===== src/rtl/key_sched_seq_pkg.sv =====
// Shared widths, FSM state type, DES PC1/PC2 tables and the C/D rotation helpers
// for the sequential key scheduler.
package key_sched_seq_pkg;

    localparam int unsigned KeyW       = 64;
    localparam int unsigned NumRounds  = 16;
    localparam int unsigned RkW        = 48;
    localparam int unsigned HalfW      = 28;
    // Bit r-1 set for rounds that rotate by a single position.
    localparam logic [15:0] Shift1Mask = 16'b1000_0001_0000_0011;

    typedef enum logic [1:0] {
        StIdle,
        StRun,
        StDone
    } state_e;

    // Tables use DES 1-based numbering with bit 1 as the vector MSB.
    localparam int unsigned Pc1Tab [56] = '{
        57, 49, 41, 33, 25, 17,  9,
         1, 58, 50, 42, 34, 26, 18,
        10,  2, 59, 51, 43, 35, 27,
        19, 11,  3, 60, 52, 44, 36,
        63, 55, 47, 39, 31, 23, 15,
         7, 62, 54, 46, 38, 30, 22,
        14,  6, 61, 53, 45, 37, 29,
        21, 13,  5, 28, 20, 12,  4
    };

    localparam int unsigned Pc2Tab [48] = '{
        14, 17, 11, 24,  1,  5,
         3, 28, 15,  6, 21, 10,
        23, 19, 12,  4, 26,  8,
        16,  7, 27, 20, 13,  2,
        41, 52, 31, 37, 47, 55,
        30, 40, 51, 45, 33, 48,
        44, 49, 39, 56, 34, 53,
        46, 42, 50, 36, 29, 32
    };

    function automatic logic [55:0] pc1(input logic [KeyW-1:0] key);
        logic [55:0] cd;
        cd = '0;
        for (int i = 0; i < 56; i++) begin
            cd[55-i] = key[KeyW-Pc1Tab[i]];
        end
        return cd;
    endfunction

    function automatic logic [HalfW-1:0] rot28(input logic [HalfW-1:0] x, input logic dec,
                                               input logic [1:0] amt);
        logic [HalfW-1:0] y;
        case ({dec, amt})
            3'b001:  y = {x[26:0], x[27]};
            3'b010:  y = {x[25:0], x[27:26]};
            3'b101:  y = {x[0], x[27:1]};
            3'b110:  y = {x[1:0], x[27:2]};
            default: y = x;
        endcase
        return y;
    endfunction

    // ridx is the 0-based round; decrypt round 0 starts from C16/D16 == C0/D0, so no rotation.
    function automatic logic [55:0] shift_cd(input logic [55:0] cd, input logic [3:0] ridx,
                                             input logic dec);
        logic [1:0] amt;
        amt = Shift1Mask[ridx] ? 2'd1 : 2'd2;
        if (dec && (ridx == 4'd0)) begin
            amt = 2'd0;
        end
        return {rot28(cd[55:28], dec, amt), rot28(cd[27:0], dec, amt)};
    endfunction

endpackage


===== src/rtl/key_sched_seq_pc2.sv =====
// DES permuted choice 2: selects 48 of the 56 C/D bits. Pure wiring.
module key_sched_seq_pc2
    import key_sched_seq_pkg::*;
(
    input  logic [55:0]    i_cd,
    output logic [RkW-1:0] o_rk
);

    for (genvar g = 0; g < RkW; g++) begin : g_bit
        assign o_rk[RkW-1-g] = i_cd[56-Pc2Tab[g]];
    end

endmodule


===== src/rtl/key_sched_seq.sv =====
// Sequential DES key schedule: accepts a key on req, then streams the 16 PC2 subkeys
// one per accepted handshake in encrypt or decrypt order; ack holds until req drops.
module key_sched_seq
    import key_sched_seq_pkg::*;
(
    input  logic            i_clk,
    input  logic            i_rst_n,
    input  logic            i_req,
    output logic            o_ack,
    input  logic [KeyW-1:0] i_k,
    input  logic            i_mode,
    output logic [RkW-1:0]  o_rk,
    output logic            o_rk_valid,
    input  logic            i_rk_ready,
    output logic [3:0]      o_rk_idx
);

    state_e      r_state, w_state_next;
    logic [55:0] r_cd, w_cd_next;
    logic [3:0]  r_idx, w_idx_next;
    logic        r_mode, w_mode_next;

    always_ff @(posedge i_clk or negedge i_rst_n) begin
        if (!i_rst_n) begin
            r_state <= StIdle;
            r_cd    <= '0;
            r_idx   <= '0;
            r_mode  <= 1'b0;
        end else begin
            r_state <= w_state_next;
            r_cd    <= w_cd_next;
            r_idx   <= w_idx_next;
            r_mode  <= w_mode_next;
        end
    end

    always_comb begin
        w_state_next = r_state;
        w_cd_next    = r_cd;
        w_idx_next   = r_idx;
        w_mode_next  = r_mode;
        case (r_state)
            StIdle: begin
                if (i_req) begin
                    w_cd_next    = shift_cd(pc1(i_k), 4'd0, i_mode);
                    w_idx_next   = 4'd0;
                    w_mode_next  = i_mode;
                    w_state_next = StRun;
                end
            end
            StRun: begin
                if (i_rk_ready) begin
                    if (r_idx == 4'd15) begin
                        w_state_next = StDone;
                    end else begin
                        w_idx_next = r_idx + 4'd1;
                        w_cd_next  = shift_cd(r_cd, r_idx + 4'd1, r_mode);
                    end
                end
            end
            StDone: begin
                if (!i_req) begin
                    w_state_next = StIdle;
                end
            end
            default: w_state_next = StIdle;
        endcase
    end

    key_sched_seq_pc2 u_pc2 (
        .i_cd (r_cd),
        .o_rk (o_rk)
    );

    assign o_rk_valid = (r_state == StRun);
    assign o_ack      = (r_state == StDone);
    assign o_rk_idx   = r_idx;

endmodule

===== config.mk =====
export PLATFORM = ihp-sg13g2
export DESIGN_NAME = key_sched_seq
export DESIGN_NICKNAME = d
export VERILOG_FILES = /design/src/rtl/key_sched_seq_pkg.sv /design/src/rtl/key_sched_seq_pc2.sv /design/src/rtl/key_sched_seq.sv
export SDC_FILE = /design/constraint.sdc
export NUM_CORES = 1
export LEC_CHECK = 0
export BUFFER_PORTS_ARGS = -buffer_cell sg13g2_buf_2
export CORE_ASPECT_RATIO = 1.4
export CORE_MARGIN = 25
export CORE_UTILIZATION = 62
export DETAILED_ROUTE_END_ITERATION = 12
export PLACE_DENSITY = 0.89
export SYNTH_ARGS = -nofsm -noshare
export SYNTH_HDL_FRONTEND = slang
export SYNTH_SLANG_ARGS = --single-unit
export TNS_END_PERCENT = 100

===== constraint.sdc =====
create_clock -name i_clk -period 1.9 [get_ports i_clk]
set_input_delay 0.285 -clock i_clk [delete_from_list [all_inputs] [get_ports i_clk]]
set_output_delay 0.285 -clock i_clk [all_outputs]
set_load 0.02 [all_outputs]

After elaboration in Yosys (flattened, before gate mapping)
Memories as Yosys holds them, arrays and structs flattened.
Cells that the tools add are included.
{"block": "word_totals", "register_bits": 63, "mem_bits_ro": 16, "input_bits": 69, "output_inout_bits": 54, "elab_cells": 58, "n_memories": 1}
{"block": "op_classes", "addsub": 1, "order_cmp": 1, "n_eq_ne": 17, "muxes": 26, "reduce_logical": 8}
{"memory": "(no name shown)", "depth": 16, "width": 1, "rd": 1, "rd_ports_with_merged_regs": 0, "write_ports": 0, "line": "key_sched_seq_pkg.sv:67", "source": "amt = Shift1Mask[ridx] ? 2'd1 : 2'd2;"}
{"op": "$pmux 28 s4", "count": 4}
{"op": "$mux 56", "count": 3}
{"op": "$pmux 56 s2", "count": 1}
{"op": "$mux 2", "count": 11}
{"op": "$eq 3x3->1 const B", "count": 4}
{"op": "$mux 4", "count": 3}
{"op": "$pmux 4 s2", "count": 1}
{"op": "$reduce_and 4->1", "count": 2}
{"op": "$eq 3x1->1 const B", "count": 2}
{"op": "$eq 3x2->1 const B", "count": 2}
{"op": "$ne 2x2->1 const B", "count": 3}
{"op": "$pmux 2 s3", "count": 1}
{"op": "$lt 4x5->1 const B", "count": 1}
{"op": "$ne 5x1->1 const B", "count": 1}
{"op": "$reduce_and 5->1", "count": 1}
{"op": "$add 4x1->4 const B", "count": 1}
{"op": "$eq 4x4->1 const B", "count": 1}
{"op": "$logic_not 4->1", "count": 1}
{"op": "$ne 2x1->1 const B", "count": 2}
{"op": "$eq 2x1->1 const B", "count": 1}
{"op": "$eq 2x2->1 const B", "count": 1}
{"op": "$logic_not 2->1", "count": 1}
{"op": "$mux 1", "count": 2}
{"op": "$reduce_and 2->1", "count": 1}
{"op": "2 further kinds", "count": 2}

Logic depth before layout (Yosys ltp)
Gate-level depths: netlist of the first run.
{"block": "depth", "depth_word": 13, "ltp_mapped": 9, "depth_no_buf": 5}

By module
From an unflattened synthesis of the first run, not the netlist that was laid out.
{"block": "unflattened", "cells_unflattened": 718, "hier_area_um2": 9953.2}
{"module": "key_sched_seq", "instances": 1, "cells_per_inst": 670, "area_per_inst_um2": 9604.9, "seq_area_each_um2": 3086.3}
{"module": "key_sched_seq_pc2", "instances": 1, "cells_per_inst": 48, "area_per_inst_um2": 348.4, "seq_area_each_um2": 0.0}

Least setup slack after synthesis of the first run
OpenSTA, ideal clock, no wires.
{"block": "synth_path", "kind": "flip-flop to flip-flop", "startpoint": "register r_idx[3] (netlist: o_rk_idx[3])", "endpoint": "register r_cd[17]", "setup_ns": 0.129, "t_arrival_ns": 1.024, "required_ns": 1.771, "path_slack_ns": 0.748, "stages_incl_launch_ff": 10, "n_path_buf": 4, "synth_period_minus_slack_ns": 1.152, "path_cell_list": "dfrbpq_1 -> buf_8 -> and4_1 -> nor2_1 -> buf_4 -> nor2_2 -> buf_8 -> buf_2 -> nand2_1 -> o21ai_1"}
{"block": "synth_via", "elab_chain_cells": 13, "word_cells_on_any_way": 22, "cone_classes": "1 x add/sub; 7 x eq/ne; 10 x mux; 3 x reduce/logical; 1 x memory"}
{"element": "from (decl)", "line": "key_sched_seq.sv:20", "source": "logic [3:0] r_idx, w_idx_next;"}
{"element": "from (signal assigned)", "line": "key_sched_seq.sv:32", "source": "r_idx <= w_idx_next;"}
{"element": "$add 4x1->4", "line": "key_sched_seq.sv:57", "source": "w_cd_next = shift_cd(r_cd, r_idx + 4'd1, r_mode);"}
{"element": "$mem_v2 16x1"}
{"element": "$mux 1 (not written as such)", "line": "key_sched_seq_pkg.sv:67"}
{"element": "$mux 2", "line": "key_sched_seq_pkg.sv:67"}
{"element": "$mux 2", "line": "key_sched_seq_pkg.sv:68", "source": "if (dec && (ridx == 4'd0)) begin"}
{"element": "$mux 2", "line": "key_sched_seq.sv:53", "source": "if (r_idx == 4'd15) begin"}
{"element": "$mux 2", "line": "key_sched_seq.sv:52", "source": "if (i_rk_ready) begin"}
{"element": "$mux 2", "line": "key_sched_seq.sv:42", "source": "case (r_state)"}
{"element": "$eq 3x3->1, or another cell as far along", "line": "key_sched_seq_pkg.sv:53", "source": "case ({dec, amt})"}
{"element": "$pmux 28 s4", "line": "key_sched_seq_pkg.sv:53"}
{"element": "$mux 56", "line": "key_sched_seq.sv:53"}
{"element": "$mux 56", "line": "key_sched_seq.sv:52"}
{"element": "$pmux 56 s2", "line": "key_sched_seq.sv:42"}
{"element": "to (signal assigned)", "line": "key_sched_seq.sv:31", "source": "r_cd <= w_cd_next;"}
{"element": "to (decl)", "line": "key_sched_seq.sv:19", "source": "logic [55:0] r_cd, w_cd_next;"}
Parallel ways exist; a longest one is shown, timed or not. The select of a mux whose other input is x is not followed.
A chain may end at the register's enable or synchronous reset.

Final worst setup path of the first run
{"block": "layout_path", "startpoint": "register r_idx[3] (netlist: o_rk_idx[3])", "endpoint": "register r_cd[2]"}
The elaborated chain is that of the path after synthesis.

==> reports/results.ini, run 1 <==
[placed_design]
place_congestion = 0.549
place.port_buffers = 114
hpwl_um = 18400
dpl.cell_count = 778
pre_cts_ws_ns = 0.289

[global_route]
grtUsageTotal = 0.104
grt_overflow_total = 0
antenna_found_initial = 0
grt_max_degree = 17
grt_pass1_wl_um = 35900
grt_pass1_vias = 5192

[cells_and_area]
final_common_cell = buf_2
num_antenna_cells = 0
layout_common_cells = buf_2 (117), a21oi_1 (114), o21ai_1 (114), buf_1 (106), dfrbpq_1 (63)
layout.nets = 866
final_core_util = 0.734
area_growth_syn_to_layout_pct = 15.2
final_cells = 796
drive_gt1_frac = 0.177

[synth]
synth_area_um2 = 9490
ys_seq_area_frac = 0.325
syn-num-nets = 737
synth_top_area_frac = 0.325
post-synth-top-area-cell = dfrbpq_1
synth_warnings = 1
ys.flop_type = dfrbpq_1
post_synth.cell_area_avg_um2 = 14.2
synth.distinct_cells = 26
synth_top_cells_by_area = dfrbpq_1 (33%), a21oi_1 (11%), mux2_1 (11%), o21ai_1 (11%), a221oi_1 (8.7%)
synthCells = 668
ys_seq_elements = 63

[critical_path]
worstPathMaxFanout = 8
r2r-end = r_cd[2]
r2r_setup_slack_ns = 0.24
regToRegStartpoint = o_rk_idx[3]
cp-end-kind = flip-flop
worst_ep_required_time_ns = 2.07
start_kind = flip-flop
crit_type = flip-flop to flip-flop
r2r_cells = 7
worstPathArrival_ns = 1.83

[pwr]
p_leak_nw = 327
p_comb_frac = 0.454
vdd_ir_drop_max_mv = 9.21
power_switching_mw = 3.55
power_frac_seq = 0.355
netSwitchingFraction = 0.389
cellPowerDensity_nw_per_um2 = 836
finalPower_mw = 9.13
p_int_mw = 5.58
clkPwrFrac = 0.191

[clock_tree]
clk_pin_slew_ns = 0.03
cts-resized-gates = 0
cts_buffers = 17
htree_levels = 4
holdBufCountCts = 0
clock_latency_ns = 0.30
cts.path.max_buffers = 2
clock_sinks = 63
cts_root_buf = buf_8
cts_setup_buffers = 0
cts_tree = done

[sta]
period_minus_slack_ns = 1.66
clock_skew_ns = 0.0127
relSlewSlack = 0.793
finalSetupTns_ns = 0
finalCritPeriodShare = 0.873
setup_violations = 0
maxSlewViolCount = 0
rsz0062_at_grt = no
finalHoldViolations = 0
max_freq_mhz = 603
worstMarginPinSlew_ns = 0.518
drv_fanout = 1
setup_ws_ns = 0.241

[routing]
drt_iter0_markers = 571
drt_wl_total_um = 23200
wire_per_inst_um = 29.2
detail_route.first_pass.iterations = 5
drc = 0
num_vias = 5631
viasPerCell = 7.07
ant_nets = 0

[die]
die_y_um = 196
core_area_um2 = 14900
io_pins = 123
floorplan.initialDensity = 0.637
taps = 0
dieArea_um2 = 30300
num_rows = 38
die_x_um = 155

[outcome]
violations = fanout limit
status = finished with violations

[hold_path]
min_from = i_req
holdPathEnd = r_state[1]
hold_class = input port to flip-flop
holdPathStages = 3

[job]
maxCapViolCount = 0

[power groups by stage]
stage               registers, mW  clock network [mW]  logic [mW]
floorplan                    3.03                   0        3.39
global placement             3.22                   0        3.90
detailed placement           3.24                   0        4.06
CTS                          3.23                1.76        4.11
global route                 3.32                1.83        4.55
finish                       3.24                1.75        4.14
[logic make-up (layout without fill, tap and decap cells)]
group | Yosys count | after routing | share of synthesized area
multiplexers | 57 | 57 | 0.109
XOR/XNOR | 2 | 2 | 0.00306
buffers and inverters | 119 | 247 | 0.130
AO/OA/AOI/OAI | 287 | 287 | 0.308
flip-flops | 63 | 63 | 0.325
AND/OR/NAND/NOR | 140 | 140 | 0.125
[worst max-delay path: stages, from the launching register on]
cell      delay (ns)
dfrbpq_1        0.25
nor2b_1         0.14
a21oi_1         0.05
o21ai_1         0.43
buf_1           0.25
buf_1           0.17
a221oi_1        0.13
o21ai_1         0.11
[sequential cells by signal, summed over array words and instances (netlist names)]
| name | count |
|---|---|
| r_state | 2 |
| r_cd | 56 |
| r_mode | 1 |
| o_rk_idx | 4 |
[Yosys cell counts (3+ instances only)]
cell type,number
a221oi_1,57
nand2_1,62
dfrbpq_1,63
nor2b_1,60
nor2_1,3
o21ai_1,114
buf_1,84
nand3_1,3
buf_8,20
buf_2,9
a21oi_1,114
mux2_1,57
buf_4,4
[worst max-delay path by stage]
stage           startpoint  endpoint  slack, ns  cells past startpoint
6_report       o_rk_idx[3]   r_cd[2]       0.24                      7
5_1_grt        o_rk_idx[3]  r_cd[19]       0.12                      7
4_1_cts        o_rk_idx[3]  r_cd[19]       0.28                      7
3_5_place_dp   o_rk_idx[3]   r_cd[2]       0.29                      7
3_3_place_gp   o_rk_idx[3]   r_cd[2]       0.39                      7
2_1_floorplan  o_rk_idx[3]  r_cd[17]       0.75                      9
[stage by stage]
step,hold slack (ns),cell area (um^2)
final,0.168,10900
after global placement,0.315,10200
after CTS,0.154,10900
after detailed placement,0.329,10200
after floorplan,0.291,9490
after global routing,0.152,10900
[routing by layer]
layer / wire length, um / global-route usage
Metal5: 47 / 0
Metal4: 2120 / 0.00744
Metal3: 8930 / 0.135
Metal2: 12200 / 0.294
[cell type report]
cell class                 instances  area, um^2
clock buffer                      17         749
clock inverter                     1        5.44
fill                             697        3970
inverter                           2        10.9
multi-input combinational        486        5170
sequential                        63        3090
timing repair buffer             227        1910
Note: power is estimated with default switching activity, not from simulation.
==> inputs of run 2 (changes only) <==
PLACE_DENSITY = 0.88   (was 0.89)
SYNTH_HIERARCHICAL = 1   (was default)
==> run 2 against run 1 <==
Net effect: clock power is essentially flat; the flow still finishes with violations (fanout limit); first-iteration DRC count grew 15%; highest routed layer unchanged; register-to-register slack improved by 0.07 ns.
==> reports/results.ini, run 2 <==
[outcome]
status = finished with violations
violations = fanout limit

[cells_and_area]
largest-register = r_cd
layout.nets = 912
final_common_cell = buf_2
drive_gt1_frac = 0.182
final_cells = 842
layout_common_cells = buf_2 (121), buf_1 (113), o21ai_1 (111), a221oi_1 (85), a21oi_1 (82)
multi_input_area_um2 = 5520
largest_reg_flops = 56
n_fill_cell = 767
area_growth_syn_to_layout_pct = 13.7
num_antenna_cells = 0
regArea_um2 = 3090

[clock_tree]
cts.path.max_buffers = 2
htree_levels = 4
cts_setup_buffers = 0
clk_pin_slew_ns = 0.03
clock_sinks = 63
cts_buffers = 17
cts_root_buf = buf_8
clock_latency_ns = 0.30
cts-resized-gates = 0
cts_tree = done
holdBufCountCts = 0

[global_route]
grtUsageTotal = 0.111
grt_overflow_total = 0
grt_max_degree = 17
antenna_found_initial = 0
grt_pass1_wl_um = 39500
grt_pass1_vias = 5765

[synth]
synth_top_cells_by_area = dfrbpq_1 (31%), a221oi_1 (12%), o21ai_1 (10%), a21oi_1 (7.5%), buf_1 (6.3%)
synth_area_um2 = 9950
yosysMostFrequentCell = o21ai_1
synthCells = 718
synth_warnings = 4
synth_top_area_frac = 0.310
post-synth-top-area-cell = dfrbpq_1
post_synth.cell_area_avg_um2 = 13.9
ys.flop_type = dfrbpq_1
syn-num-nets = 787
ys_top_cells_by_count = o21ai_1 (111), buf_1 (87), a221oi_1 (85)
ys_seq_elements = 63
ys_seq_area_frac = 0.310
synth.distinct_cells = 35

[hold_path]
hold_class = input port to flip-flop
min_from = i_req

[routing]
drc = 0
drt_iter0_markers = 659
wire_per_inst_um = 30.6
drt_wl_total_um = 25700
detail_route.first_pass.iterations = 5
num_vias = 6201
viasPerCell = 7.36
ant_nets = 0

[die]
taps = 0
io_pins = 123
core_area_um2 = 15700
floorplan.initialDensity = 0.634
die_x_um = 157
die_y_um = 200
dieArea_um2 = 31400
num_rows = 39

[pwr]
p_leak_nw = 352
vdd_ir_drop_max_mv = 13.6
cellPowerDensity_nw_per_um2 = 861
finalPower_mw = 9.74

[sta]
maxSlewViolCount = 0
relSlewSlack = 0.827
drv_fanout = 1
timing.hold.ws_ns = 0.187
setup_violations = 0
finalSetupTns_ns = 0
max_freq_mhz = 628
finalHoldViolations = 0
rsz0062_at_grt = no
setup_ws_ns = 0.307
finalCritPeriodShare = 0.839
clock_skew_ns = 0.0113
worstMarginPinSlew_ns = 0.435
period_minus_slack_ns = 1.59

[placed_design]
hpwl_um = 19900
place_congestion = 0.555
pre_cts_ws_ns = 0.355
dpl.cell_count = 824
place.port_buffers = 114

[critical_path]
critical_path.startpoint = o_rk_idx[3]
cp-end-kind = flip-flop
start_kind = flip-flop
regToRegStartpoint = o_rk_idx[3]
worst_ep_required_time_ns = 2.05
worstPathArrival_ns = 1.74
worstPathMaxFanout = 8
crit_type = flip-flop to flip-flop

[job]
maxCapViolCount = 0

==> run 2: area by class of cell <==
type                            count  area share
Timing Repair Buffer              234       0.170
Clock buffer                       17      0.0662
Multi-Input combinational cell    520       0.488
Clock inverter                      1    0.000481
Sequential cell                    63       0.273
Inverter                            7     0.00337
==> run 2: critical path: stages (launching register included) <==
cell and delay [ns]:
dfrbpq_1 0.22, buf_1 0.15, nor4_2 0.09, a21oi_1 0.12
buf_1 0.21, buf_1 0.20, buf_1 0.12, a21oi_1 0.07
a21o_1 0.12, a221oi_1 0.14
==> run 2: routing by layer <==
metal,routed length [um],up-vias,global-route usage
Metal1,-,2908,-
Metal2,12800,2818,0.301
Metal3,10100,461,0.154
Metal4,2700,14,0.00788
Metal5,76,-,0
==> run 2: power by group <==
part           internal [mW]  switching, mW
Sequential              2.76          0.651
Clock                   1.26          0.480
Combinational           1.80           2.79
Total                   5.82           3.92
==> run 2: final timing paths <==
path | endpoint | slack [ns] | cells past startpoint
max | r_cd[41] | 0.31 | 9
min | r_state[1] | 0.19 | 3
max reg2reg | r_cd[41] | 0.31 | 9
min reg2reg | r_cd[14] | 0.34 | 2
max in group asynchronous | r_cd[47] | 1.11 | 3
min in group asynchronous | r_cd[10] | 0.21 | 1
==> run 2: logic make-up (layout without fill, tap and decap cells) <==
kind of cell	Yosys count	in the layout	share of synthesized area
AO/OA/AOI/OAI	310	310	0.338
XOR/XNOR	1	1	0.00146
buffers and inverters	135	259	0.136
flip-flops	63	63	0.310
multiplexers	32	32	0.0600
AND/OR/NAND/NOR	177	177	0.155
==> run 2: through the flow <==
stage | area (um^2) | util
after CTS | 11300 | 0.720
after global placement | 10600 | 0.672
final | 11300 | 0.720
after detailed placement | 10600 | 0.672
after global routing | 11300 | 0.720
after floorplan | 9950 | -
==> inputs of run 3 (changes only) <==
CORE_UTILIZATION = 58   (was 62)
PLACE_DENSITY = 0.83   (was 0.88)
clock period = 1.7 ns   (was 1.9 ns; I/O delays follow)
==> run 3 against run 2 <==
Net effect: die area increased by 4.9%; flip-flop and latch count is the same; the flow still finishes with violations (fanout limit); hold slack lost 0.036 ns; largest cell class unchanged; sequential power is 12% higher.
==> reports/results.ini, run 3 (synthesis gave the netlist of run 2 again) <==
[sta]
finalCritPeriodShare = 0.903
period_minus_slack_ns = 1.53
drv_fanout = 1
setup_violations = 0
clock_skew_ns = 0.0257
worstMarginPinSlew_ns = 0.446
setup_ws_ns = 0.165
finalSetupTns_ns = 0
finalHoldViolations = 0
relSlewSlack = 0.822
rsz0062_at_grt = no
maxSlewViolCount = 0
max_freq_mhz = 651

[cells_and_area]
area_growth_syn_to_layout_pct = 15.3
n_fill_cell = 838
layout.nets = 920
largest_reg_flops = 56
num_antenna_cells = 0
largest-register = r_cd
drive_gt1_frac = 0.194
final_common_cell = buf_2
layout_common_cells = buf_2 (125), o21ai_1 (111), buf_1 (109), a221oi_1 (85), a21oi_1 (82)

[critical_path]
critical_path.startpoint = o_rk_idx[3]
start_kind = flip-flop
worstPathArrival_ns = 1.68
worst_ep_required_time_ns = 1.85
cp-end-kind = flip-flop
r2r_setup_slack_ns = 0.17
crit_type = flip-flop to flip-flop
regToRegStartpoint = o_rk_idx[3]
worstPathMaxFanout = 8

[die]
die_x_um = 161
floorplan.initialDensity = 0.599
core_area_um2 = 16600
taps = 0
num_rows = 40
dieArea_um2 = 32900
io_pins = 123
die_y_um = 205

[placed_design]
pre_cts_ws_ns = 0.201
place_congestion = 0.529
hpwl_um = 20100
place.port_buffers = 114

[pwr]
p_leak_nw = 400
cellPowerDensity_nw_per_um2 = 955
finalPower_mw = 11.0
vdd_ir_drop_max_mv = 43.6

[global_route]
grtUsageTotal = 0.104
grt_pass1_vias = 5850
grt_max_degree = 17
antenna_found_initial = 0
busiest_layer = Metal2
grt_overflow_total = 0
gr-usage-metal2 = 0.280
grt_pass1_wl_um = 39300
grtUsagemetal4 = 0.00535
use_metal3 = 0.147

[clock_tree]
holdBufCountCts = 0
cts-resized-gates = 0
cts_buffers = 17
cts_root_buf = buf_8
cts_tree = done
htree_levels = 4
clock_sinks = 63
clk_pin_slew_ns = 0.03
cts_setup_buffers = 0
clock_latency_ns = 0.31
cts.path.max_buffers = 2

[hold_path]
hold_class = input port to flip-flop
min_from = i_req

[job]
maxCapViolCount = 0

[routing]
drt_iter0_markers = 659
ant_nets = 0
wire_per_inst_um = 30.2
drt_wl_total_um = 25600
num_vias = 6166
drc = 0
detail_route.first_pass.iterations = 5
viasPerCell = 7.25

[outcome]
violations = fanout limit
status = finished with violations

run 3: per-stage QoR:
step | util | hold slack, ns | std cells | area (um^2)
after floorplan | - | 0.290 | 718 | 9950
after global placement | 0.645 | 0.322 | 832 | 10700
after detailed placement | 0.645 | 0.332 | 832 | 10700
after CTS | 0.690 | 0.132 | 850 | 11500
after global routing | 0.690 | 0.153 | 850 | 11500
final | 0.690 | 0.150 | 850 | 11500
run 3: cell type report:
cell class / count / area [um^2] / share of cell area
multi-input cells: 520 / 5520 / 0.481
flip-flops and latches: 63 / 3090 / 0.269
clock buffers: 17 / 749 / 0.0653
repair buffers: 242 / 2080 / 0.181
clock inverters: 1 / 5.44 / 0.000474
inverters: 7 / 38.1 / 0.00332
run 3: layer usage:
| layer | routed length [um] | vias to the layer above |
|---|---|---|
| Metal5 | 18 | - |
| Metal2 | 13000 | 2848 |
| Metal4 | 2060 | 8 |
| Metal3 | 10500 | 378 |
| Metal1 | - | 2932 |
run 3: path summary, 6_finish.rpt:
kind | cells past startpoint | end
max | 7 | r_cd[21]
min | 3 | r_state[1]
max reg2reg | 7 | r_cd[21]
min reg2reg | 2 | r_cd[13]
max in group asynchronous | 3 | r_cd[46]
min in group asynchronous | 1 | r_cd[55]
run 3: power breakdown:
part / internal (mW) / total, mW / switching [mW]
clock: 1.41 / 1.94 / 0.533
combinational: 2.10 / 5.19 / 3.09
sequential: 3.08 / 3.82 / 0.744
run 3: worst max-delay path, cell delays in order, from the launching register on:
cell and delay [ns]:
dfrbpq_1 0.25, buf_1 0.13, nor2b_1 0.11, a21oi_1 0.05, nor2_1 0.35, buf_4 0.24
a221oi_1 0.11, a221oi_1 0.16
